Note: the PDK is modified. The flow below ran on ASAP7 with modified .lib files, in which the cells' delays, pin capacitances and power were randomly rescaled. The results are therefore not those of the original ASAP7. The other PDK files (.lef, .gds, wire RC) are unchanged.

[src/rtl/psum_accum_buffer.sv]
// Accumulates one filter's per-channel partial-sum map across CI channels, then streams the shifted/ReLU'd/saturated map out.
// Latency: in_valid of a final-channel beat to out_valid is 2 cycles; done follows out_last by 1 cycle.
// Backpressure: none; input beats are accepted every cycle in ACCUM and the output stream cannot be stalled.
module psum_accum_buffer #(
    parameter int DATA_W     = 8,
    parameter int ACC_W      = 16,
    parameter int OUT_W      = 2,
    parameter int OUT_H      = 2,
    parameter int CI         = 3,
    parameter int FRAC_SHIFT = 0,
    parameter int RELU       = 0
) (
    input  logic                     clk1,
    input  logic                     rst,
    input  logic                     start,
    input  logic                     in_valid,
    input  logic signed [ACC_W-1:0]  in_data,
    output logic                     busy,
    output logic                     out_valid,
    output logic signed [DATA_W-1:0] out_data,
    output logic                     out_last,
    output logic                     done,
    output logic                     err
);

    localparam int N  = OUT_W * OUT_H;
    localparam int AW = (N > 1) ? $clog2(N) : 1;
    localparam int CW = (CI > 1) ? $clog2(CI) : 1;

    localparam logic signed [ACC_W-1:0] ACC_MAX = {1'b0, {(ACC_W-1){1'b1}}};
    localparam logic signed [ACC_W-1:0] ACC_MIN = {1'b1, {(ACC_W-1){1'b0}}};
    localparam logic signed [ACC_W-1:0] OUT_MAX = ACC_W'((1 << (DATA_W - 1)) - 1);
    localparam logic signed [ACC_W-1:0] OUT_MIN = ~OUT_MAX;

    // Write-back and re-read of one address are always >= 2 cycles apart only when N >= 4.
    generate
        if (N < 4) begin : g_bad_map_size
            $error("psum_accum_buffer: OUT_W*OUT_H must be >= 4");
        end
        if (CI < 1) begin : g_bad_ci
            $error("psum_accum_buffer: CI must be >= 1");
        end
    endgenerate

    typedef enum logic [1:0] {
        ST_IDLE  = 2'd0,
        ST_ACCUM = 2'd1,
        ST_FLUSH = 2'd2
    } state_t;

    typedef struct packed {
        logic                    vld;
        logic                    first;
        logic                    last;
        logic [AW-1:0]           addr;
        logic signed [ACC_W-1:0] dat;
    } s1_t;

    state_t                   state_q, state_d;
    logic [AW-1:0]            pix_cnt_q, pix_cnt_d;
    logic [CW-1:0]            ch_cnt_q, ch_cnt_d;
    s1_t                      s1_q, s1_d;
    logic                     busy_q, busy_d;
    logic                     out_valid_q, out_valid_d;
    logic                     out_last_q, out_last_d;
    logic signed [DATA_W-1:0] out_data_q, out_data_d;
    logic                     done_q, done_d;
    logic                     err_q, err_d;

    logic signed [ACC_W-1:0]  mem [N];
    logic signed [ACC_W-1:0]  mem_rd_q;
    logic                     mem_we;

    logic signed [ACC_W:0]    sum_wide;
    logic signed [ACC_W-1:0]  sum_sat;
    logic signed [ACC_W-1:0]  sum_sel;
    logic signed [ACC_W-1:0]  shifted;
    logic signed [ACC_W-1:0]  clamped;

    // Stage 2 add/saturate and stage 3 post-processing datapath.
    always_comb begin
        sum_wide = {mem_rd_q[ACC_W-1], mem_rd_q} + {s1_q.dat[ACC_W-1], s1_q.dat};
        if (sum_wide[ACC_W] != sum_wide[ACC_W-1]) begin
            sum_sat = sum_wide[ACC_W] ? ACC_MIN : ACC_MAX;
        end else begin
            sum_sat = sum_wide[ACC_W-1:0];
        end
        sum_sel = s1_q.first ? s1_q.dat : sum_sat;

        shifted = sum_sel >>> FRAC_SHIFT;
        clamped = shifted;
        if ((RELU != 0) && shifted[ACC_W-1]) begin
            clamped = '0;
        end else if (shifted > OUT_MAX) begin
            clamped = OUT_MAX;
        end else if (shifted < OUT_MIN) begin
            clamped = OUT_MIN;
        end
    end

    always_comb begin
        state_d   = state_q;
        pix_cnt_d = pix_cnt_q;
        ch_cnt_d  = ch_cnt_q;
        busy_d    = busy_q;
        err_d     = err_q;
        done_d    = 1'b0;
        s1_d      = s1_q;
        s1_d.vld  = 1'b0;

        mem_we      = s1_q.vld && !s1_q.last;
        out_valid_d = s1_q.vld && s1_q.last;
        out_last_d  = out_valid_d && (s1_q.addr == AW'(N - 1));
        out_data_d  = out_valid_d ? DATA_W'(clamped) : out_data_q;

        case (state_q)
            ST_IDLE: begin
                if (start) begin
                    state_d   = ST_ACCUM;
                    pix_cnt_d = '0;
                    ch_cnt_d  = '0;
                    busy_d    = 1'b1;
                    err_d     = 1'b0;
                end
                if (in_valid) begin
                    err_d = 1'b1;
                end
            end
            ST_ACCUM: begin
                if (start) begin
                    err_d = 1'b1;
                end
                if (in_valid) begin
                    s1_d.vld   = 1'b1;
                    s1_d.first = (ch_cnt_q == '0);
                    s1_d.last  = (ch_cnt_q == CW'(CI - 1));
                    s1_d.addr  = pix_cnt_q;
                    s1_d.dat   = in_data;
                    if (pix_cnt_q == AW'(N - 1)) begin
                        pix_cnt_d = '0;
                        if (ch_cnt_q == CW'(CI - 1)) begin
                            ch_cnt_d = '0;
                            state_d  = ST_FLUSH;
                        end else begin
                            ch_cnt_d = ch_cnt_q + CW'(1);
                        end
                    end else begin
                        pix_cnt_d = pix_cnt_q + AW'(1);
                    end
                end
            end
            ST_FLUSH: begin
                if (start || in_valid) begin
                    err_d = 1'b1;
                end
                // The final pixel is on the output now; done lands one cycle later.
                if (out_valid_q && out_last_q) begin
                    state_d = ST_IDLE;
                    busy_d  = 1'b0;
                    done_d  = 1'b1;
                end
            end
            default: begin
                state_d = ST_IDLE;
                busy_d  = 1'b0;
            end
        endcase
    end

    always_ff @(posedge clk1) begin
        if (rst) begin
            state_q     <= ST_IDLE;
            pix_cnt_q   <= '0;
            ch_cnt_q    <= '0;
            s1_q        <= '0;
            busy_q      <= 1'b0;
            out_valid_q <= 1'b0;
            out_last_q  <= 1'b0;
            out_data_q  <= '0;
            done_q      <= 1'b0;
            err_q       <= 1'b0;
        end else begin
            state_q     <= state_d;
            pix_cnt_q   <= pix_cnt_d;
            ch_cnt_q    <= ch_cnt_d;
            s1_q        <= s1_d;
            busy_q      <= busy_d;
            out_valid_q <= out_valid_d;
            out_last_q  <= out_last_d;
            out_data_q  <= out_data_d;
            done_q      <= done_d;
            err_q       <= err_d;
        end
    end

    // Buffer RAM: contents are never reset, channel 0 always overwrites them.
    always_ff @(posedge clk1) begin
        if (mem_we) begin
            mem[s1_q.addr] <= sum_sel;
        end
        mem_rd_q <= mem[pix_cnt_q];
    end

    assign busy      = busy_q;
    assign out_valid = out_valid_q;
    assign out_data  = out_data_q;
    assign out_last  = out_last_q;
    assign done      = done_q;
    assign err       = err_q;

endmodule

[config.mk]
export PLATFORM = asap7
export DESIGN_NAME = psum_accum_buffer
export DESIGN_NICKNAME = d
export VERILOG_FILES = /design/src/rtl/psum_accum_buffer.sv
export SDC_FILE = /design/constraint.sdc
export NUM_CORES = 1
export LEC_CHECK = 0
export ABC_AREA = 1
export BUFFER_PORTS_ARGS = -buffer_cell BUFx2_ASAP7_75t_R
export CORE_ASPECT_RATIO = 1.25
export CORE_MARGIN = 1
export CORE_UTILIZATION = 45
export CORNER = WC
export DETAILED_ROUTE_END_ITERATION = 8
export PLACE_DENSITY = 0.64
export RECOVER_POWER = 100
export SLEW_MARGIN = 20
export SYNTH_ARGS = -nofsm -noshare
export SYNTH_HDL_FRONTEND = slang
export SYNTH_SLANG_ARGS = --single-unit
export WC_NLDM_LIB_FILES = /design/modified/asap7sc7p5t_AO_RVT_SS_nldm_211120.lib /design/modified/asap7sc7p5t_INVBUF_RVT_SS_nldm_220122.lib /design/modified/asap7sc7p5t_OA_RVT_SS_nldm_211120.lib /design/modified/asap7sc7p5t_SIMPLE_RVT_SS_nldm_211120.lib /design/modified/asap7sc7p5t_SEQ_RVT_SS_nldm_220123.lib
[constraint.sdc]
# times in ps, capacitances in fF
create_clock -name clk1 -period 1450 [get_ports clk1]
set_clock_uncertainty 20 [all_clocks]
set_input_delay 290 -clock clk1 [delete_from_list [all_inputs] [get_ports clk1]]
set_output_delay 290 -clock clk1 [all_outputs]
set_load 10 [all_outputs]
[asap7_excerpts/config.mk]
# Some lines of asap7/config.mk
# The design's config.mk overrides what is set with ?=.
export DONT_USE_CELLS          = *x1p*_ASAP7* *xp*_ASAP7*
export DONT_USE_CELLS          += SDF* ICG*
export IO_PLACER_H             ?= M4
export IO_PLACER_V             ?= M5
export MIN_ROUTING_LAYER       ?= M2
export MIN_CLK_ROUTING_LAYER   ?= M4
export MAX_ROUTING_LAYER       ?= M7
[asap7_excerpts/tech.lef]
# Some lines of asap7/lef/asap7_tech_1x_201209.lef
LAYER M1
  TYPE ROUTING ;
  DIRECTION VERTICAL ;
  PITCH 0.036 ;
  WIDTH 0.018 ;
END M1
LAYER M2
  TYPE ROUTING ;
  DIRECTION HORIZONTAL ;
  WIDTH 0.018 ;
  PITCH 0.045 0.036 ;
END M2
LAYER M3
  TYPE ROUTING ;
  DIRECTION VERTICAL ;
  PITCH 0.036 ;
  WIDTH 0.018 ;
END M3
LAYER M4
  TYPE ROUTING ;
  DIRECTION HORIZONTAL ;
  PITCH 0.048 ;
  WIDTH 0.024 ;
END M4
LAYER M5
  TYPE ROUTING ;
  DIRECTION VERTICAL ;
  PITCH 0.048 ;
  WIDTH 0.024 ;
END M5
LAYER M6
  TYPE ROUTING ;
  DIRECTION HORIZONTAL ;
  PITCH 0.064 ;
  WIDTH 0.032 ;
END M6
LAYER M7
  TYPE ROUTING ;
  DIRECTION VERTICAL ;
  PITCH 0.064 ;
  WIDTH 0.032 ;
  TYPE ROUTING ;
  DIRECTION VERTICAL ;
END M7
# Some lines of asap7/lef/asap7sc7p5t_28_R_1x_220121a.lef
SITE asap7sc7p5t
  CLASS CORE ;
  SIZE 0.054 BY 0.270 ;
END asap7sc7p5t
[asap7_excerpts/setRC.tcl]
# Some lines of asap7/setRC.tcl
# Resistance in kohm and capacitance in fF, per um of wire. Final timing uses extracted values instead.
set_layer_rc -layer M2 -resistance 4.62311E-02 -capacitance 1.84542E-01
set_layer_rc -layer M3 -resistance 3.63251E-02 -capacitance 1.53955E-01
set_layer_rc -layer M4 -resistance 2.03083E-02 -capacitance 1.89434E-01
set_layer_rc -layer M5 -resistance 1.93005E-02 -capacitance 1.71593E-01
set_layer_rc -layer M6 -resistance 1.18619E-02 -capacitance 1.76146E-01
set_layer_rc -layer M7 -resistance 1.25311E-02 -capacitance 1.47030E-01
set_wire_rc -signal -resistance 3.23151E-02 -capacitance 1.73323E-01
set_wire_rc -clock -resistance 5.13971E-02 -capacitance 1.44549E-01
[asap7_excerpts/modified/cells.lib]
/* modified .lib (not the original values) */
/* Excerpt of the modified library that the flow read. Cells: for some kinds of gate, the type with
   the most instances after synthesis (run 1). Some cells of the worst setup path after layout (run
   1) are included. Delay tables are given for some arcs of that path, cut to the rows and columns
   near its slews and loads. Of an arc's conditions, only those that set its delay on the path are
   kept. Further tables are examples, with their first few index points only. All files have the
   units and conditions of the first. Other cells, attributes and tables are omitted. */
/* /design/modified/asap7sc7p5t_AO_RVT_SS_nldm_211120.lib (modified) */
library (asap7sc7p5t_AO_RVT_SS_nldm_211120) {
  delay_model : table_lookup;
  capacitive_load_unit (1,ff);
  leakage_power_unit : "1pW";
  time_unit : "1ps";
  voltage_unit : "1V";
  nom_voltage : 0.63;
  lu_table_template (delay_template_7x7_x1) {
    variable_1 : input_net_transition;
    variable_2 : total_output_net_capacitance;
  }
  power_lut_template (power_template_7x7_x1) {
    variable_1 : input_transition_time;
    variable_2 : total_output_net_capacitance;
  }
  cell (AO21x1_ASAP7_75t_R) {
    area : 0.08748;
    leakage_power () {
      value : 1244.54;
    }
    pin (Y) {
      direction : output;
      function : "(A1 * A2) + (B)";
      max_capacitance : 46.08;
      internal_power () {
        related_pin : "B";
        when : "(!A1 * !A2)";
        rise_power (power_template_7x7_x1) {
          index_1 ("5, 10, 20");
          index_2 ("0.72, 1.44, 2.88");
          values ( \
            "0.0520175, 0.0537239, 0.055028", \
            "0.0505107, 0.0522831, 0.0537105", \
            "0.0477403, 0.0493086, 0.0510844" \
          );
        }
      }
    }
    pin (A1) {
      direction : input;
      capacitance : 0.560812;
    }
    pin (A2) {
      direction : input;
      capacitance : 0.575795;
    }
    pin (B) {
      direction : input;
      capacitance : 0.576764;
    }
  }
  cell (AOI21x1_ASAP7_75t_R) {
    area : 0.11664;
    pin (Y) {
      direction : output;
      function : "(!A1 * !B) + (!A2 * !B)";
      max_capacitance : 23.04;
      timing () {
        related_pin : "A1";
        timing_sense : negative_unate;
        timing_type : combinational;
        cell_fall (delay_template_7x7_x1) {
          index_1 ("20, 40, 80, 160");
          index_2 ("0.72, 1.44, 2.88, 5.76, 11.52");
          values ( \
            "13.9006, 16.781, 22.2028, 33.2984, 55.1059", \
            "18.2774, 22.0566, 28.3644, 39.4086, 61.1337", \
            "24.0943, 29.3264, 37.8379, 51.3491, 73.4612", \
            "32.0401, 39.0272, 50.6352, 68.9378, 96.8101" \
          );
        }
      }
    }
    pin (A1) {
      direction : input;
      capacitance : 1.1221;
    }
    pin (A2) {
      direction : input;
      capacitance : 0.965034;
    }
    pin (B) {
      direction : input;
      capacitance : 1.16232;
    }
  }
}
/* /design/modified/asap7sc7p5t_INVBUF_RVT_SS_nldm_220122.lib (modified) */
library (asap7sc7p5t_INVBUF_RVT_SS_nldm_211120) {
  lu_table_template (delay_template_7x7_x1) {
    variable_1 : input_net_transition;
    variable_2 : total_output_net_capacitance;
  }
  cell (BUFx2_ASAP7_75t_R) {
    area : 0.0729;
    leakage_power () {
      value : 2489.39;
    }
    pin (Y) {
      direction : output;
      function : "A";
      max_capacitance : 92.16;
      timing () {
        related_pin : "A";
        timing_sense : positive_unate;
        timing_type : combinational;
        cell_rise (delay_template_7x7_x1) {
          index_1 ("5, 10, 20");
          index_2 ("1.44, 2.88");
          values ( \
            "17.8172, 21.6845", \
            "19.2021, 23.0867", \
            "21.8248, 25.6744" \
          );
        }
      }
    }
    pin (A) {
      direction : input;
      capacitance : 0.491305;
    }
  }
  cell (INVx1_ASAP7_75t_R) {
    area : 0.04374;
    leakage_power () {
      value : 728.373;
    }
    pin (Y) {
      direction : output;
      function : "!A";
      max_capacitance : 46.08;
    }
    pin (A) {
      direction : input;
      capacitance : 0.804485;
    }
  }
  cell (INVx2_ASAP7_75t_R) {
    area : 0.05832;
    pin (Y) {
      direction : output;
      function : "!A";
      max_capacitance : 92.16;
      timing () {
        related_pin : "A";
        timing_sense : negative_unate;
        timing_type : combinational;
        cell_rise (delay_template_7x7_x1) {
          index_1 ("20, 40, 80");
          index_2 ("1.44, 2.88");
          values ( \
            "15.0072, 20.1642", \
            "19.868, 27.0846", \
            "26.2468, 36.2448" \
          );
        }
      }
    }
    pin (A) {
      direction : input;
      capacitance : 1.54201;
    }
  }
}
/* /design/modified/asap7sc7p5t_OA_RVT_SS_nldm_211120.lib (modified) */
library (asap7sc7p5t_OA_RVT_SS_nldm_211120) {
  lu_table_template (delay_template_7x7_x1) {
    variable_1 : input_net_transition;
    variable_2 : total_output_net_capacitance;
  }
  cell (OA21x2_ASAP7_75t_R) {
    area : 0.10206;
    leakage_power () {
      value : 2395.85;
    }
    pin (Y) {
      direction : output;
      function : "(A1 * B) + (A2 * B)";
      max_capacitance : 92.16;
    }
    pin (A1) {
      direction : input;
      capacitance : 0.538655;
    }
    pin (A2) {
      direction : input;
      capacitance : 0.57007;
    }
    pin (B) {
      direction : input;
      capacitance : 0.558188;
    }
  }
  cell (OAI21x1_ASAP7_75t_R) {
    area : 0.11664;
    pin (Y) {
      direction : output;
      function : "(!A1 * !A2) + (!B)";
      max_capacitance : 46.08;
      timing () {
        related_pin : "A2";
        timing_sense : negative_unate;
        timing_type : combinational;
        cell_fall (delay_template_7x7_x1) {
          index_1 ("20, 40");
          index_2 ("1.44, 2.88");
          values ( \
            "16.79, 22.5695", \
            "20.9108, 27.4043" \
          );
        }
      }
    }
    pin (A1) {
      direction : input;
      capacitance : 1.07965;
    }
    pin (A2) {
      direction : input;
      capacitance : 0.918085;
    }
    pin (B) {
      direction : input;
      capacitance : 1.22594;
    }
  }
}
/* /design/modified/asap7sc7p5t_SIMPLE_RVT_SS_nldm_211120.lib (modified) */
library (asap7sc7p5t_SIMPLE_RVT_SS_nldm_211120) {
  lu_table_template (delay_template_7x7_x1) {
    variable_1 : input_net_transition;
    variable_2 : total_output_net_capacitance;
  }
  power_lut_template (power_template_7x7_x1) {
    variable_1 : input_transition_time;
    variable_2 : total_output_net_capacitance;
  }
  cell (AND2x2_ASAP7_75t_R) {
    area : 0.08748;
    leakage_power () {
      value : 2529.48;
    }
    pin (Y) {
      direction : output;
      function : "(A * B)";
      max_capacitance : 92.16;
    }
    pin (A) {
      direction : input;
      capacitance : 0.451971;
    }
    pin (B) {
      direction : input;
      capacitance : 0.495292;
    }
  }
  cell (AND3x1_ASAP7_75t_R) {
    area : 0.08748;
    pin (Y) {
      direction : output;
      function : "(A * B * C)";
      max_capacitance : 46.08;
      timing () {
        related_pin : "B";
        timing_sense : positive_unate;
        timing_type : combinational;
        cell_rise (delay_template_7x7_x1) {
          index_1 ("10, 20, 40");
          index_2 ("0.72, 1.44, 2.88");
          values ( \
            "29.345, 34.2977, 42.904", \
            "31.3836, 36.3183, 44.9324", \
            "35.3465, 40.2545, 48.8549" \
          );
        }
      }
    }
    pin (A) {
      direction : input;
      capacitance : 0.554155;
    }
    pin (B) {
      direction : input;
      capacitance : 0.516244;
    }
    pin (C) {
      direction : input;
      capacitance : 0.515446;
    }
  }
  cell (FAx1_ASAP7_75t_R) {
    area : 0.20412;
    leakage_power () {
      value : 3592.59;
    }
    pin (CON) {
      direction : output;
      function : "(!A * !B) + (!A * !CI) + (!B * !CI)";
      max_capacitance : 46.08;
      timing () {
        related_pin : "CI";
        timing_sense : negative_unate;
        timing_type : combinational;
        when : "(!A * B)";
        cell_rise (delay_template_7x7_x1) {
          index_1 ("10, 20, 40");
          index_2 ("1.44, 2.88, 5.76");
          values ( \
            "48.9216, 72.311, 118.863", \
            "52.3361, 75.8429, 122.342", \
            "59.901, 83.6466, 129.974" \
          );
        }
      }
    }
    pin (SN) {
      direction : output;
      function : "(A * B * !CI) + (A * !B * CI) + (!A * B * CI) + (!A * !B * !CI)";
      max_capacitance : 46.08;
    }
    pin (A) {
      direction : input;
      capacitance : 2.3708;
    }
    pin (B) {
      direction : input;
      capacitance : 2.59408;
    }
    pin (CI) {
      direction : input;
      capacitance : 1.9685;
    }
  }
  cell (NAND2x1_ASAP7_75t_R) {
    area : 0.08748;
    leakage_power () {
      value : 1427.86;
    }
    pin (Y) {
      direction : output;
      function : "(!A) + (!B)";
      max_capacitance : 46.08;
      timing () {
        related_pin : "A";
        timing_sense : negative_unate;
        timing_type : combinational;
        cell_rise (delay_template_7x7_x1) {
          index_1 ("5, 10");
          index_2 ("0.72, 1.44, 2.88");
          values ( \
            "15.7, 20.6783, 30.4251", \
            "17.4246, 22.4456, 32.2328" \
          );
        }
      }
      internal_power () {
        related_pin : "B";
        rise_power (power_template_7x7_x1) {
          index_1 ("5, 10, 20");
          index_2 ("0.72, 1.44");
          values ( \
            "0.0929004, 0.0958062", \
            "0.089085, 0.0927234", \
            "0.0861222, 0.0880848" \
          );
        }
      }
    }
    pin (A) {
      direction : input;
      capacitance : 1.14687;
    }
    pin (B) {
      direction : input;
      capacitance : 1.14631;
    }
  }
  cell (NOR2x1_ASAP7_75t_R) {
    area : 0.08748;
    leakage_power () {
      value : 1352.53;
    }
    pin (Y) {
      direction : output;
      function : "(!A * !B)";
      max_capacitance : 46.08;
      timing () {
        related_pin : "A";
        timing_sense : negative_unate;
        timing_type : combinational;
        cell_fall (delay_template_7x7_x1) {
          index_1 ("40, 80");
          index_2 ("2.88, 5.76, 11.52");
          values ( \
            "32.0046, 44.3796, 69.3221", \
            "43.7847, 58.3147, 83.079" \
          );
        }
      }
    }
    pin (A) {
      direction : input;
      capacitance : 1.05303;
    }
    pin (B) {
      direction : input;
      capacitance : 1.07033;
    }
  }
  cell (OR2x2_ASAP7_75t_R) {
    area : 0.08748;
    leakage_power () {
      value : 1537.39;
    }
    pin (Y) {
      direction : output;
      function : "(A) + (B)";
      max_capacitance : 92.16;
      timing () {
        related_pin : "A";
        timing_sense : positive_unate;
        timing_type : combinational;
        cell_rise (delay_template_7x7_x1) {
          index_1 ("5, 10, 20");
          index_2 ("1.44, 2.88");
          values ( \
            "33.1309, 39.87", \
            "35.5225, 42.2553", \
            "40.0541, 46.7695" \
          );
        }
      }
    }
    pin (A) {
      direction : input;
      capacitance : 0.624405;
    }
    pin (B) {
      direction : input;
      capacitance : 0.642604;
    }
  }
  cell (XOR2x2_ASAP7_75t_R) {
    area : 0.16038;
    leakage_power () {
      value : 2304.07;
    }
    pin (Y) {
      direction : output;
      function : "(A * !B) + (!A * B)";
      max_capacitance : 92.16;
      timing () {
        related_pin : "A";
        timing_sense : positive_unate;
        timing_type : combinational;
        when : "!B";
        cell_rise (delay_template_7x7_x1) {
          index_1 ("5, 10, 20");
          index_2 ("1.44, 2.88, 5.76");
          values ( \
            "25.5933, 30.3238, 38.4745", \
            "26.7218, 31.4422, 39.5871", \
            "28.6659, 33.3861, 41.5179" \
          );
        }
      }
    }
    pin (A) {
      direction : input;
      capacitance : 0.847255;
    }
    pin (B) {
      direction : input;
      capacitance : 0.901156;
    }
  }
}
/* /design/modified/asap7sc7p5t_SEQ_RVT_SS_nldm_220123.lib (modified) */
library (asap7sc7p5t_SEQ_RVT_SS_nldm_220123) {
  lu_table_template (delay_template_7x7) {
    variable_1 : input_net_transition;
    variable_2 : total_output_net_capacitance;
  }
  power_lut_template (passive_power_template_7x1) {
    variable_1 : input_transition_time;
  }
  cell (DFFHQNx1_ASAP7_75t_R) {
    area : 0.2916;
    leakage_power () {
      value : 3651.96;
    }
    pin (QN) {
      direction : output;
      function : "IQN";
      max_capacitance : 46.08;
      timing () {
        related_pin : "CLK";
        timing_sense : non_unate;
        timing_type : rising_edge;
        cell_rise (delay_template_7x7) {
          index_1 ("10, 20");
          index_2 ("2.88, 5.76");
          values ( \
            "63.5981, 78.3734", \
            "66.1676, 80.9487" \
          );
        }
      }
    }
    pin (CLK) {
      direction : input;
      capacitance : 0.638692;
      internal_power () {
        when : "(!D * !QN)";
        fall_power (passive_power_template_7x1) {
          index_1 ("5, 10, 20");
          values ( \
            "0.261755, 0.260535, 0.258159" \
          );
        }
      }
    }
    pin (D) {
      direction : input;
      capacitance : 0.750358;
    }
    ff (IQN,IQNN) {
      clocked_on : "CLK";
      next_state : "!D";
    }
  }
}
Results with the modified .lib:
**Word level (Yosys, flattened, before mapping)**

Memories as Yosys holds them, arrays and structs flattened. A register that Yosys moved wholly into a read port is not among the register bits.
Index checks and enable logic that the tools add are counted.
Widths: inputs -> output; s select.

- Bits in registers: 40
- RAM bits: 64
- Input bits: 20
- Output and inout bits: 13
- Logic and storage cells: 84
- Memories: 1

Memory list:

| name | depth | bits a word | read ports | clocked after Yosys merged registers in | write ports | line | source |
|---|---|---|---|---|---|---|---|
| mem | 4 | 16 | 1 | 1 | 1 | 70 | `logic signed [ACC_W-1:0] mem [N];` |

- Add/sub/neg operators: 3
- Magnitude comparators: 2
- Eq/ne operators: 14
- Muxes and demuxes: 30
- Bitwise gates (word level): 2
- Reduce and logical (&&, ||, !) cells: 18

Operator list:

| operator | number |
|---|---|
| $mux 16 | 3 |
| $mux 2 | 11 |
| $mux 21 | 1 |
| $add 16x16->17 | 1 |
| $gt 16x8->1 const B | 1 |
| $lt 16x8->1 const B | 1 |
| $mux 8 | 2 |
| $ne 2x2->1 const B | 7 |
| $eq 2x2->1 const B | 4 |
| $mux 1 | 8 |
| $pmux 2 s2 | 2 |
| $reduce_and 4->1 | 2 |
| $pmux 1 s3 | 2 |
| $pmux 2 s3 | 1 |
| $reduce_and 3->1 | 2 |
| $reduce_and 5->1 | 1 |
| $add 2x1->2 const B | 2 |
| $logic_and 1x1->1 | 4 |
| $logic_not 2->1 | 2 |
| $reduce_or 2->1 | 2 |
| $ne 3x3->1 const B | 1 |
| $reduce_bool 3->1 | 1 |
| $eq 2x1->1 const B | 1 |
| $not 1->1 | 2 |
| other kinds (5) | 5 |

**Depth between registers and ports, before layout**

Gate-level depths: netlist (run 1).

- Word-level depth: 7
- Depth in mapped cells: 22
- Depth with buffers taken out: 21

**Worst setup path after synthesis (run 1)**

Ideal clock, no wire load.

- Kind: register to register
- From: register s1_q[4] (netlist name)
- To: register out_data_q[5] (netlist: out_data[5])
- Library setup time: 21.0 ps
- Arrival: 810.6 ps
- Data required time: 1409.0 ps
- Setup slack: 598.3 ps
- Stages on the path, launching flop included: 21
- Path buffers: 0
- Period minus slack after synthesis: 851.7 ps
- Path through: DFFHQNx1 -> NOR2x1 -> INVx2 -> OAI21x1 -> INVx1 -> OAI21x1 -> AOI21x1 -> OAI21x1 -> AO32x1 -> FAx1 -> AND2x2 -> NOR2x2 -> INVx1 -> AOI21x1 -> AOI21x1 -> NOR2x1 -> AND3x1 -> AND3x1 -> AOI21x1 -> OR2x2 -> AOI21x1

- Cells in the longest elaborated chain, start to end: 7
- Elaborated cells between the ends (all ways): 9
- Classes of those cells: add/sub: 1; order compare: 2; eq/ne: 1; mux: 5

RTL lines:

| element | line | source |
|---|---|---|
| start: declaration | 62 | `s1_t s1_q, s1_d;` |
| start signal: assignment | 175 | `s1_q <= '0;` |
| start signal: assignment | 186 | `s1_q <= s1_d;` |
| $add 16x16->17 | 82 | `sum_wide = {mem_rd_q[ACC_W-1], mem_rd_q} + {s1_q.dat[ACC_W-1], s1_q.dat};` |
| $mux 16 / $ne 1x1->1 (equally long branches) | 84, 83 |  |
| $mux 16 | 83 | `if (sum_wide[ACC_W] != sum_wide[ACC_W-1]) begin` |
| $mux 16 (*) | 88 | `sum_sel = s1_q.first ? s1_q.dat : sum_sat;` |
| $lt 16x8->1 | 96 | `end else if (shifted < OUT_MIN) begin` |
| $mux 8 | 96 |  |
| $mux 8 (*) | 94 | `end else if (shifted > OUT_MAX) begin` |
| end signal: assignment | 190 | `out_data_q <= out_data_d;` |
| end: declaration | 66 | `logic signed [DATA_W-1:0] out_data_q, out_data_d;` |

Every way passes the cells marked *; elsewhere a longest branch is shown, timed or not.
A chain may end at the register's enable or synchronous reset.

**Worst setup path in the final report (run 1)**

- From: register s1_q[4] (netlist name)
- To: register out_data_q[1] (netlist: out_data[1])

Same word-level chain as after synthesis.

**Cells and area after synthesis (run 1), for the excerpt's cell types**

Cells by type:

| library cell | number | area (um^2) |
|---|---|---|
| AO21x1 | 122 | 10.673 |
| DFFHQNx1 | 120 | 34.992 |
| INVx1 | 104 | 4.549 |
| NAND2x1 | 77 | 6.736 |
| NOR2x1 | 75 | 6.561 |
| OA21x2 | 61 | 6.226 |
| BUFx2 | 40 | 2.916 |
| AOI21x1 | 37 | 4.316 |
| OAI21x1 | 29 | 3.383 |
| AND2x2 | 23 | 2.012 |
| XOR2x2 | 14 | 2.245 |
| AND3x1 | 10 | 0.875 |
| INVx2 | 3 | 0.175 |
| FAx1 | 2 | 0.408 |
| OR2x2 | 2 | 0.175 |
| other types (18) | 52 | 6.911 |
| all cells | 771 | 93.152 |

**Worst setup path after layout (run 1), arc by arc**

Loads are pin plus wire capacitance. Wire resistance can move a delay away from a plain table lookup.

- Kind: register to register
- Launch clock arrival: 83.5 ps

Arcs:

| library cell | pins | transitions | input wire delay (ps) | input transition (ps) | load capacitance (fF) | arc delay (ps) |
|---|---|---|---|---|---|---|
| DFFHQNx1 | CLK -> QN | rise -> rise | 0.0 | 15.6 | 5.18 | 76.6 |
| NOR2x1 | A -> Y | rise -> fall | 0.5 | 64.8 | 2.99 | 39.7 |
| INVx2 | A -> Y | fall -> rise | 0.4 | 42.6 | 2.36 | 24.9 |
| OAI21x1 | B -> Y | rise -> fall | 0.2 | 29.4 | 3.50 | 29.3 |
| INVx1 | A -> Y | fall -> rise | 0.2 | 39.2 | 1.28 | 26.1 |
| OAI21x1 | B -> Y | rise -> fall | 0.1 | 30.3 | 2.02 | 23.3 |
| AOI21x1 | A2 -> Y | fall -> rise | 0.2 | 32.9 | 1.94 | 25.9 |
| OAI21x1 | A2 -> Y | rise -> fall | 0.2 | 36.0 | 1.56 | 20.6 |
| AO32x1 | A2 -> Y | fall -> fall | 0.1 | 23.3 | 2.19 | 48.9 |
| FAx1 | CI -> CON | fall -> rise | 0.2 | 29.2 | 2.91 | 79.9 |
| FAx1 | CON -> SN | rise -> fall | 0.0 | 143.9 | 1.66 | 68.3 |
| AND2x2 | A -> Y | fall -> fall | 0.1 | 106.5 | 3.18 | 55.2 |
| NOR2x1 | B -> Y | fall -> rise | 0.3 | 22.8 | 7.56 | 54.2 |
| INVx1 | A -> Y | rise -> fall | 0.2 | 107.5 | 9.24 | 90.9 |
| AOI21x1 | B -> Y | fall -> rise | 0.8 | 119.8 | 1.15 | 35.0 |
| AOI21x1 | A1 -> Y | rise -> fall | 0.1 | 44.2 | 3.41 | 31.2 |
| NOR2x1 | A -> Y | fall -> rise | 0.4 | 39.2 | 0.71 | 19.6 |
| AND3x1 | B -> Y | rise -> rise | 0.1 | 22.4 | 0.77 | 32.2 |
| AND3x1 | B -> Y | rise -> rise | 0.1 | 18.7 | 1.50 | 36.3 |
| AOI21x1 | A2 -> Y | rise -> fall | 0.2 | 26.9 | 3.67 | 25.6 |
| NOR2x1 | B -> Y | fall -> rise | 0.6 | 48.9 | 5.49 | 49.6 |
| AOI21x1 | A1 -> Y | rise -> fall | 1.4 | 82.5 | 1.25 | 28.2 |
| NOR2x1 | B -> Y | fall -> rise | 0.1 | 30.4 | 1.20 | 19.8 |

- Arrival: 1031.5 ps
- Data required time: 1495.9 ps
- Setup slack: 464.3 ps

Results with the modified .lib:
==> run_results.csv, run 1 <==
group,metric,value,unit
outcome,outcome,"complete, but fails checks",
outcome,violations,"max-slew violations",
yosys,synth_top_area_share,37.56,%
timing,tns,0,ps
timing,drv_slew,35,
power_and_ir_drop,worst_ir_drop_vdd,879.7,µV
yosys,yosys.cell_types.count,33,
floorplan,pin_count,33,
yosys,synth_area_per_cell,0.1208,µm²
drt,drc,0,
yosys,syn_area,93.15,µm²
final_layout,nets,805,
yosys,async_flop_share,0,%
power_and_ir_drop,clkPwrFrac,21.0,%
yosys,yosys-top-cells-area,"DFFHQNx1 38%, AO21x1 11%, NAND2x1 7.2%",
floorplan,die_area,268.9,µm²
timing,holdWs,52.09,ps
drt,ant_nets,0,
drt,wirelength,1.789,mm
setup_path,cpPeakStageDelay,148,ps
timing,slew_headroom,-33.96,%
clock_tree,root_buffer,"BUFx4",
power_and_ir_drop,power_frac_comb,52.1,%
timing,timing.fmax,1015,MHz
power_and_ir_drop,p_leak,1284,nW
power_and_ir_drop,powerDensity,3224,nW/µm²
clock_tree,postCtsSetupBuffers,0,
floorplan,fp.dieH,18.09,µm
clock_tree,cts_resized,0,
yosys,yosysTopAreaCell,"DFFHQNx1",
final_layout,synthToLayoutAreaGrowth,8.311,%
timing,timing_hold_violations_final,0,
placement,dp.cells,882,
setup_path,critPathMaxFanout,9,
grt,grt_usage,8.254,%
clock_tree,cts_tree,"done",
drt,route.m4.wl,92,µm
yosys,syn-num-nets,793,
clock_tree,path_clk_slew,17,ps
setup_path,crit_required,1496,ps
drt,wl_m3,910,µm
yosys,synth_seq_cells,120,
setup_path,crit_type,"flip-flop to flip-flop",
timing,grt_setup_unrepaired,"false",
placement,gp_congestion,0.5409,
power_and_ir_drop,p_int,0.0001560,W
power_and_ir_drop,p_sw,0.0001680,W
timing,min_period,985.7,ps
grt,grt_max_degree,36,
flow_run,max_cap_violations,0,
final_layout,final_area,100.9,µm²
timing,worst_pin_slew,428.7,ps
final_layout,antenna_cells,0,
power_and_ir_drop,seqPwrFrac,26.9,%
clock_tree,cts_num_sinks,120,
floorplan,core,203.9,µm²
setup_path,cp_slowest_cell,"FAx1",
placement,dpl_cell_area,95.98,µm²
timing,post-route-period-util,67.98,%
setup_path,path_delay_family,"simple AND/OR/NAND/NOR gates",
worst_hold_path,hp-class,"flip-flop to flip-flop",
grt,first_global_vias,5991,
drt,routedWlPerCell,1.962,µm
timing,setup_viol,0,
drt,num_vias,6184,
yosys,syn_inst,771,
yosys,synth_flop_cell,"DFFHQNx1",
final_layout,final_cell_count_no_fill,912,
final_layout,layout-drive-gt1-share,24.69,%
floorplan,die_w,14.87,µm
setup_path,endpoint_kind,"flip-flop",
setup_path,worstSetupStartpointType,"flip-flop",
clock_tree,postCtsHoldBufs,0,
clock_tree,cts.path.max_buffers,2,
clock_tree,htreeDepth,4,
drt,firstDrtPassIters,4,
yosys,yosysSeqAreaShare,37.56,%
placement,dpl.hpwl,1.249,mm
power_and_ir_drop,switching_share,51.65,%
clock_tree,numCtsBuffers,17,
setup_path,cp.arrival,1032,ps
drt,via_per_inst,6.781,
placement,pre_cts_ws,523.8,ps
grt,grt_pass1_wl,2.860,mm
yosys,ys_warn_count,1,
floorplan,start_util,45.69,%
timing,fin_ws,464.3,ps
setup_path,cp_num_buf_inv,3,
drt,wl_m2,730,µm
setup_path,path_cells,"NOR2x1 -> INVx2 -> OAI21x1 -> INVx1 -> OAI21x1 -> AOI21x1 -> OAI21x1 -> AO32x1 -> FAx1 -> AND2x2 -> NOR2x1 -> INVx1 -> AOI21x1 -> AOI21x1 -> NOR2x1 -> AND3x1 -> AND3x1 -> AOI21x1 -> NOR2x1 -> AOI21x1 -> NOR2x1",
placement,port_buffers,32,
grt,grt.overflow.total,0,
floorplan,row_count,59,
drt,dr.first_iter.drc_count,110,
clock_tree,clk_latency,84,ps
## stage by stage
stage,utilization [%],power [W]
2_1_floorplan,-,0.0002392
3_3_place_gp,47.08,0.0002561
3_5_place_dp,47.08,0.0002578
4_1_cts,49.58,0.0003271
5_1_grt,49.49,0.0003387
6_report,49.49,0.0003253
## layer usage
metal	vias up	part of all wire, %	global-route usage, %
M1	2501	-	-
M2	3409	41	18.34
M3	224	51	17.67
M4	50	5.1	1.508
M5	0	3.1	2.511
M6	0	0	0
M7	-	0	0
## path summary, 6_finish.rpt
path	from	to	slack, ps	cells after the start
worst min-delay path	ch_cnt_q[1]	ch_cnt_q[1]	52	1
worst min register to register	ch_cnt_q[1]	ch_cnt_q[1]	52	1
worst max register to register	s1_q[4]	out_data[1]	464	21
worst max-delay path	s1_q[4]	out_data[1]	464	21
## worst register-to-register path, stage by stage (launching register included)
cell and delay (ps):
DFFHQNx1 77, NOR2x1 40, INVx2 25, OAI21x1 29, INVx1 26, OAI21x1 23, AOI21x1 26, OAI21x1 21
AO32x1 49, FAx1 148, AND2x2 55, NOR2x1 55, INVx1 91, AOI21x1 36, AOI21x1 31, NOR2x1 20
AND3x1 32, AND3x1 36, AOI21x1 26, NOR2x1 50, AOI21x1 30, NOR2x1 20
## area by class of cell
cell class                      instances  area (µm²)
Clock buffer                           24       4.622
Clock inverter                          6      0.4811
Fill cell                            1077       103.0
Inverter                              108       4.797
Multi-Input combinational cell        497       49.66
Sequential cell                       120       34.99
Tap cell                              118       3.441
Timing Repair Buffer                   39       2.901
## state kept, by name (all words and copies together), names as in the netlist
name and cells:
out_valid 1, mem 64, state_q 2, err 1, pix_cnt_q 2, out_last 1
s1_q 21, done 1, out_data 8, busy 1, ch_cnt_q 2, mem_rd_q 16
## power by group through the flow
stage / Sequential [W] / Clock (W) / Combinational [W]
4_1_cts: 0.0000875 / 0.0000695 / 0.000170
3_3_place_gp: 0.0000882 / 0 / 0.000168
6_report: 0.0000875 / 0.0000682 / 0.000170
3_5_place_dp: 0.0000885 / 0 / 0.000169
2_1_floorplan: 0.0000854 / 0 / 0.000154
5_1_grt: 0.0000888 / 0.0000717 / 0.000178
## cell families after synthesis
group                      synth area share (%)
adders and majority gates                0.4383
and+or+nand+nor                           19.41
DFF                                       37.56
buffers and inverters                     9.000
xor gates and xnor gates                  3.866
AOI/OAI and AO/OA                         29.72
## synthesized netlist by cell type (5+ instances only)
| library cell | count |
|---|---|
| AND2x2 | 23 |
| AND3x1 | 10 |
| AO21x1 | 122 |
| AOI21x1 | 37 |
| BUFx2 | 40 |
| DFFHQNx1 | 120 |
| INVx1 | 104 |
| NAND2x1 | 77 |
| NOR2x1 | 75 |
| NOR2x2 | 7 |
| OA211x2 | 14 |
| OA21x2 | 61 |
| OAI21x1 | 29 |
| XNOR2x1 | 5 |
| XOR2x2 | 14 |
## cells in the final DEF (no fill, tap or decap), drive strengths merged, types with 3 or more instances in the layout
master / n
XNOR2: 8
OAI21: 29
OA211: 14
BUF: 63
AOI21: 37
AO32: 3
AND3: 10
DFFHQN: 120
AND2: 23
NOR2: 82
INV: 114
OA21: 61
XOR2: 14
NAND2: 77
AO21: 122
Power figures use the tool's default switching activity.
==> run 2, diff against run 1 <==
- PLACE_DENSITY: 0.64 -> 0.66
- clock period: 1450 -> 890 ps (I/O delays scaled with it)
Results with the modified .lib:
==> run 2 against run 1 <==
The flow still finishes with violations (max-slew violations); core utilization up 0.77 points; die area unchanged; combinational power up 65%; clock power up 73%; final area up 1.5%; non-clock buffer count up 11; critical path depth unchanged; first-iteration DRC count up 10%; sequential share of layout area down 0.53 points; total power up 66%; final cell count up 1.3%; critical path type unchanged; critical endpoint unchanged; largest cell class unchanged; largest power group unchanged.
==> run_results.csv, run 2 (same netlist as run 1, synthesis figures left out) <==
group,metric,value,unit
outcome,outcome,"complete, but fails checks",
outcome,violations,"max-slew violations",
final_layout,final_area,102.5,µm²
setup_path,worstSetupStartpointType,"flip-flop",
drt,dr.first_iter.drc_count,121,
setup_path,crit_type,"flip-flop to flip-flop",
power_and_ir_drop,p_leak,1323,nW
setup_path,critPathMaxFanout,11,
final_layout,largest_register,"mem",
floorplan,die_area,268.9,µm²
power_and_ir_drop,power_frac_comb,52.0,%
floorplan,pin_count,33,
grt,grt_usage,8.246,%
timing,min_period,841.3,ps
flow_run,max_cap_violations,0,
timing,worst_pin_slew,412.1,ps
timing,drv_slew,35,
grt,grt.overflow.total,0,
clock_tree,cts.path.max_buffers,2,
timing,grt_setup_unrepaired,"false",
power_and_ir_drop,p_int,0.0002635,W
power_and_ir_drop,seqPwrFrac,26.2,%
setup_path,path_common_cell,"NOR2x1",
power_and_ir_drop,switching_share,51.01,%
timing,setup_viol,0,
final_layout,antenna_cells,0,
setup_path,endpoint_kind,"flip-flop",
drt,wirelength,1.766,mm
clock_tree,cts_tree,"done",
drt,drc,0,
worst_hold_path,hp-class,"flip-flop to flip-flop",
grt,grt_max_degree,35,
power_and_ir_drop,p_sw,0.0002757,W
final_layout,synthToLayoutAreaGrowth,9.986,%
timing,tns,0,ps
final_layout,final_util,50.25,%
clock_tree,clk_latency,86,ps
setup_path,crit_required,936,ps
clock_tree,htreeDepth,4,
grt,grt.m2_usage,17.70,%
drt,ant_nets,0,
floorplan,core,203.9,µm²
placement,pre_cts_ws,22.22,ps
clock_tree,cts_num_sinks,120,
floorplan,start_util,45.69,%
clock_tree,numCtsBuffers,17,
timing,post-route-period-util,94.53,%
timing,timing_hold_violations_final,0,
power_and_ir_drop,powerDensity,5275,nW/µm²
power_and_ir_drop,worst_ir_drop_vdd,1467,µV
final_layout,final_common_cell,"AO21x1",
placement,dpl.hpwl,1.294,mm
final_layout,multi_input_area,49.78,µm²
floorplan,fp.dieH,18.09,µm
clock_tree,path_clk_slew,18,ps
timing,fin_ws,48.68,ps
placement,dpl_cell_area,96.85,µm²
timing,timing.fmax,1189,MHz
setup_path,cpPeakStageDelay,100,ps
placement,gp_congestion,0.5846,
final_layout,top_regs,"mem (64), s1_q (21), mem_rd_q (16)",
final_layout,mostFrequentLayoutCells,"122 x AO21x1, 120 x DFFHQNx1, 104 x INVx1",
final_layout,fill_cells,1075,
final_layout,layout-drive-gt1-share,26.05,%
final_layout,seq_area,34.99,µm²
grt,grt_pass1_wl,2.830,mm
setup_path,path_cells,"NOR2x1 -> INVx2 -> OAI21x1 -> INVx1 -> OAI21x1 -> AOI21x1 -> OAI21x1 -> AO32x1 -> FAx1 -> BUFx3 -> NOR2x1 -> NOR2x1 -> BUFx2 -> INVx1 -> AOI21x1 -> NOR2x1 -> AND3x1 -> AOI21x1 -> NOR2x2 -> AOI21x1 -> NOR2x1",
power_and_ir_drop,clkPwrFrac,21.8,%
timing,holdWs,50.28,ps
placement,port_buffers,32,
drt,num_vias,6160,
grt,top_usage_layer,"M3",
final_layout,largest_reg_flops,64,
floorplan,die_w,14.87,µm
clock_tree,cts_resized,0,
floorplan,row_count,59,
grt,use_m3,17.78,%
timing,slew_headroom,-28.79,%
drt,firstDrtPassIters,4,
drt,via_per_inst,6.667,
drt,routedWlPerCell,1.911,µm
clock_tree,root_buffer,"BUFx4",
setup_path,cp.arrival,888,ps
grt,first_global_vias,5989,
grt,grt_use_m4,1.798,%
final_layout,nets,816,
setup_path,cp_slowest_cell,"FAx1",
run 2: cell count changes in the layout (fill, tap and decap cells not counted), sizes merged:
cell and change:
BUF +14, INV -2
run 2: power by group through the flow:
stage | Combinational, W | Sequential [W] | Clock (W)
final | 0.000281 | 0.000141 | 0.000118
after global placement | 0.000277 | 0.000143 | 0
after global routing | 0.000296 | 0.000144 | 0.000123
after CTS | 0.000281 | 0.000142 | 0.000119
after detailed placement | 0.000279 | 0.000144 | 0
after floorplan | 0.000250 | 0.000139 | 0
run 2: final timing paths:
path | cells past startpoint | to | slack, ps | start
setup / recovery | 21 | out_data[1] | 49 | s1_q[4]
hold / removal | 1 | ch_cnt_q[1] | 50 | ch_cnt_q[1]
setup reg to reg | 21 | out_data[1] | 49 | s1_q[4]
hold reg to reg | 1 | ch_cnt_q[1] | 50 | ch_cnt_q[1]
run 2: worst max-delay path, delay by kind of cell (launching register included):
kind / cells / cell delay (ps)
AO/OA/AOI/OAI: 8 / 229
flip-flops: 1 / 76
adder cells (fa/ha/maj): 1 / 100
buffers and inverters: 5 / 177
AND/OR/NAND/NOR: 7 / 213
run 2: layer usage:
| metal | wire length [µm] | part of all wire, % |
|---|---|---|
| M6 | 0 | 0 |
| M5 | 55 | 3.1 |
| M2 | 695 | 39 |
| M7 | 0 | 0 |
| M4 | 102 | 5.8 |
| M3 | 913 | 52 |
run 2: cell type report:
type	count	area share [%]
multi-input cells	497	48.58
flip-flops and latches	120	34.15
clock inverters	4	0.3131
well taps	118	3.358
repair buffers	50	3.686
clock buffers	27	5.223
inverters	108	4.682
run 2: through the flow:
step / instances / power [W]
3_5_place_dp: 890 / 0.0004230
6_report: 924 / 0.0005405
4_1_cts: 921 / 0.0005420
2_1_floorplan: 771 / 0.0003890
3_3_place_gp: 888 / 0.0004197
5_1_grt: 924 / 0.0005635
run 2: timing repair:
action	in CTS	in global routing
endpoints found under the setup margin	0	7
setup buffers	0	3
hold buffers	0	0
==> run 3, diff against run 2 <==
- ABC_AREA: 1 -> default
Results with the modified .lib:
==> run 3 against run 2 <==
The run ends with negative setup slack unresolved; worst hold slack worse by 3.4 ps; clock-buffer cell count fell by 4; total power grew 6.1%; final area up 9.0%; sequential share of layout area down 2.8 points; register-to-register slack worse by 140 ps; synthesized area increased by 4.3%; setup slack got worse by 140 ps; via count is 12% higher; global-route usage grew 0.93 points; critical path depth unchanged; combinational power rose by 12%; critical path type unchanged.
==> run_results.csv, run 3 <==
group,metric,value,unit
outcome,outcome,"complete, but fails checks",
outcome,violations,"negative setup slack",
power_and_ir_drop,p_leak,1573,nW
placement,dpl_cell_area,106.2,µm²
final_layout,nets,859,
placement,port_buffers,32,
placement,dpl.hpwl,1.521,mm
yosys,yosys-top-cells-area,"DFFHQNx1 36%, NAND2x1 11%, OA21x2 7.8%",
grt,grt_max_degree,53,
final_layout,seq_area,35.01,µm²
timing,slew_headroom,27.07,%
final_layout,final_common_cell,"DFFHQNx1",
drt,routedWlPerCell,2.119,µm
setup_path,cp_slowest_cell,"OR4x1",
final_layout,fill_cells,1039,
yosys,async_flop_share,0,%
drt,num_vias,6911,
yosys,synth_area_per_cell,0.1294,µm²
clock_tree,cts_num_sinks,120,
timing,worst_pin_slew,233.4,ps
drt,dr.first_iter.drc_count,149,
drt,drc,0,
timing,timing_hold_violations_final,0,
yosys,ys_warn_count,1,
setup_path,path_cells,"XNOR2x2 -> OR4x1 -> AO211x2 -> AO21x1 -> AND2x2 -> MAJx2 -> MAJx2 -> INVx2 -> FAx1 -> BUFx3 -> BUFx6f -> NOR2x2 -> OR2x6 -> AO32x1 -> OR3x1 -> OR2x2 -> OR5x1 -> OAI21x1 -> BUFx6f -> NAND2x1 -> AO32x1",
yosys,syn_inst,751,
setup_path,critPathMaxFanout,5,
timing,drv_slew,0,
final_layout,largest_reg_flops,64,
timing,min_period,979.1,ps
yosys,yosysTopAreaCell,"DFFHQNx1",
floorplan,row_count,60,
yosys,synth_flop_cell,"DFFHQNx1",
grt,first_global_vias,6523,
floorplan,die_w,15.14,µm
yosys,yosys.cell_types.count,45,
final_layout,final_cell_count_no_fill,969,
timing,post-route-period-util,110.0,%
grt,grt.overflow.total,0,
floorplan,die_area,279.0,µm²
floorplan,fp.dieH,18.43,µm
grt,grt_pass1_wl,3.261,mm
clock_tree,cts_tree,"done",
drt,firstDrtPassIters,3,
floorplan,start_util,45.90,%
timing,setup_viol,7,
placement,dp.cells,935,
floorplan,pin_count,33,
final_layout,final_area,111.7,µm²
yosys,synth_seq_cells,120,
grt,grt_usage,9.180,%
timing,tns,-606.2,ps
placement,gp_congestion,0.5864,
final_layout,top_regs,"mem (64), s1_q (21), mem_rd_q (16)",
clock_tree,root_buffer,"BUFx4",
setup_path,crit_required,948,ps
yosys,synth.most_common_cell,"DFFHQNx1",
drt,wirelength,2.053,mm
drt,via_per_inst,7.132,
final_layout,largest_register,"mem",
final_layout,synthToLayoutAreaGrowth,14.92,%
yosys,synth_top_area_share,36.01,%
power_and_ir_drop,worst_ir_drop_vdd,1594,µV
power_and_ir_drop,powerDensity,5133,nW/µm²
floorplan,core,211.7,µm²
power_and_ir_drop,total_power,0.0005732,W
yosys,syn-num-nets,773,
timing,fin_ws,-89.14,ps
clock_tree,htreeDepth,4,
setup_path,cpPeakStageDelay,83,ps
final_layout,antenna_cells,0,
worst_hold_path,hp-class,"flip-flop to flip-flop",
clock_tree,path_clk_slew,17,ps
setup_path,cp.arrival,1037,ps
setup_path,endpoint_kind,"flip-flop",
drt,ant_nets,0,
setup_path,worstSetupStartpointType,"flip-flop",
yosys,syn_area,97.16,µm²
setup_path,crit_type,"flip-flop to flip-flop",
timing,grt_setup_unrepaired,"true",
timing,timing.fmax,1021,MHz
clock_tree,clk_latency,88,ps
clock_tree,numCtsBuffers,17,
yosys,synth_common_cells,"120 x DFFHQNx1, 119 x NAND2x1, 74 x OA21x2, 66 x INVx1, 44 x BUFx2",
flow_run,max_cap_violations,0,
placement,pre_cts_ws,-82.60,ps
final_layout,layout-drive-gt1-share,43.70,%
clock_tree,cts.path.max_buffers,2,
final_layout,mostFrequentLayoutCells,"119 x DFFHQNx1, 118 x NAND2x1, 74 x OA21x2",
final_layout,multi_input_area,54.68,µm²
yosys,yosysSeqAreaShare,36.01,%
==> run 3: cell count changes in the layout (fill, tap and decap cells not counted), sizes merged, moves of 8 or more <==
cell / previous run / this run
OA21: 61 / 74
BUF: 77 / 145
NOR2: 82 / 10
AOI211: 1 / 9
OR2: 2 / 35
OR3: 2 / 22
MAJ: 0 / 12
NAND2: 77 / 119
AOI21: 37 / 10
INV: 112 / 74
OA211: 14 / 41
AO21: 122 / 38
XNOR2: 8 / 16
==> run 3: kinds of logic (layout without fill, tap and decap cells) <==
family / after synthesis / after routing / synth area share [%]
buffers and inverters: 121 / 219 / 7.893
xor gates and xnor gates: 24 / 24 / 4.007
DFF: 120 / 120 / 36.01
adders and majority gates: 14 / 14 / 2.041
AOI/OAI and AO/OA: 229 / 229 / 27.09
and+or+nand+nor: 243 / 243 / 22.96
==> run 3: per-layer routing <==
| metal | track usage (%) | vias up | wire length, µm | share of wire, % |
|---|---|---|---|---|
| M7 | 0 | - | 0 | 0 |
| M6 | 0 | 0 | 0 | 0 |
| M5 | 1.789 | 0 | 36 | 1.8 |
| M4 | 2.470 | 47 | 152 | 7.4 |
| M3 | 20.42 | 326 | 1112 | 54 |
| M2 | 19.61 | 3814 | 751 | 37 |
| M1 | - | 2724 | - | - |
==> run 3: worst max-delay path: cells and delay by family (launching register included) <==
kind	cells	cell delay [ps]
adder cells (fa/ha/maj)	3	187
XOR/XNOR	1	47
flip-flops	1	58
AO/OA/AOI/OAI	5	182
AND/OR/NAND/NOR	8	377
buffers and inverters	4	96
==> run 3: final cells by class <==
| cell class | instances | share of cell area [%] |
|---|---|---|
| multi-input combinational | 510 | 48.97 |
| sequential | 120 | 31.35 |
| timing repair buffer | 122 | 9.167 |
| clock buffer | 23 | 4.113 |
| tap | 120 | 3.134 |
| inverter | 66 | 2.599 |
| clock inverter | 8 | 0.6660 |
==> run 3: through the flow <==
| stage | util [%] | hold WS (ps) |
|---|---|---|
| global placement | 50.17 | 46.50 |
| floorplan | - | 43.50 |
| global route | 52.74 | 50.89 |
| detailed placement | 50.17 | 47.21 |
| finish | 52.74 | 46.91 |
| CTS | 52.82 | 47.26 |
==> run 3: path summary, 6_finish.rpt <==
kind	startpoint	cells after the start	slack (ps)	to
worst max register to register	s1_q[12]	21	-89	out_data[6]
worst min-delay path	err	1	47	err
worst max-delay path	s1_q[12]	21	-89	out_data[6]
worst min register to register	err	1	47	err
==> run 3: what timing repair did <==
action,4_1_cts,5_1_grt
setup buffers,2,1
hold buffers,0,0
gates resized for setup,3,0
setup endpoints to repair,7,11
pin swaps,0,3
==> run 3: where the power goes <==
group          internal [W]  switching (W)  total (W)
logic              0.000137       0.000178   0.000316
clock network     0.0000493      0.0000686   0.000118
registers          0.000107      0.0000312   0.000139
total              0.000293       0.000278   0.000573
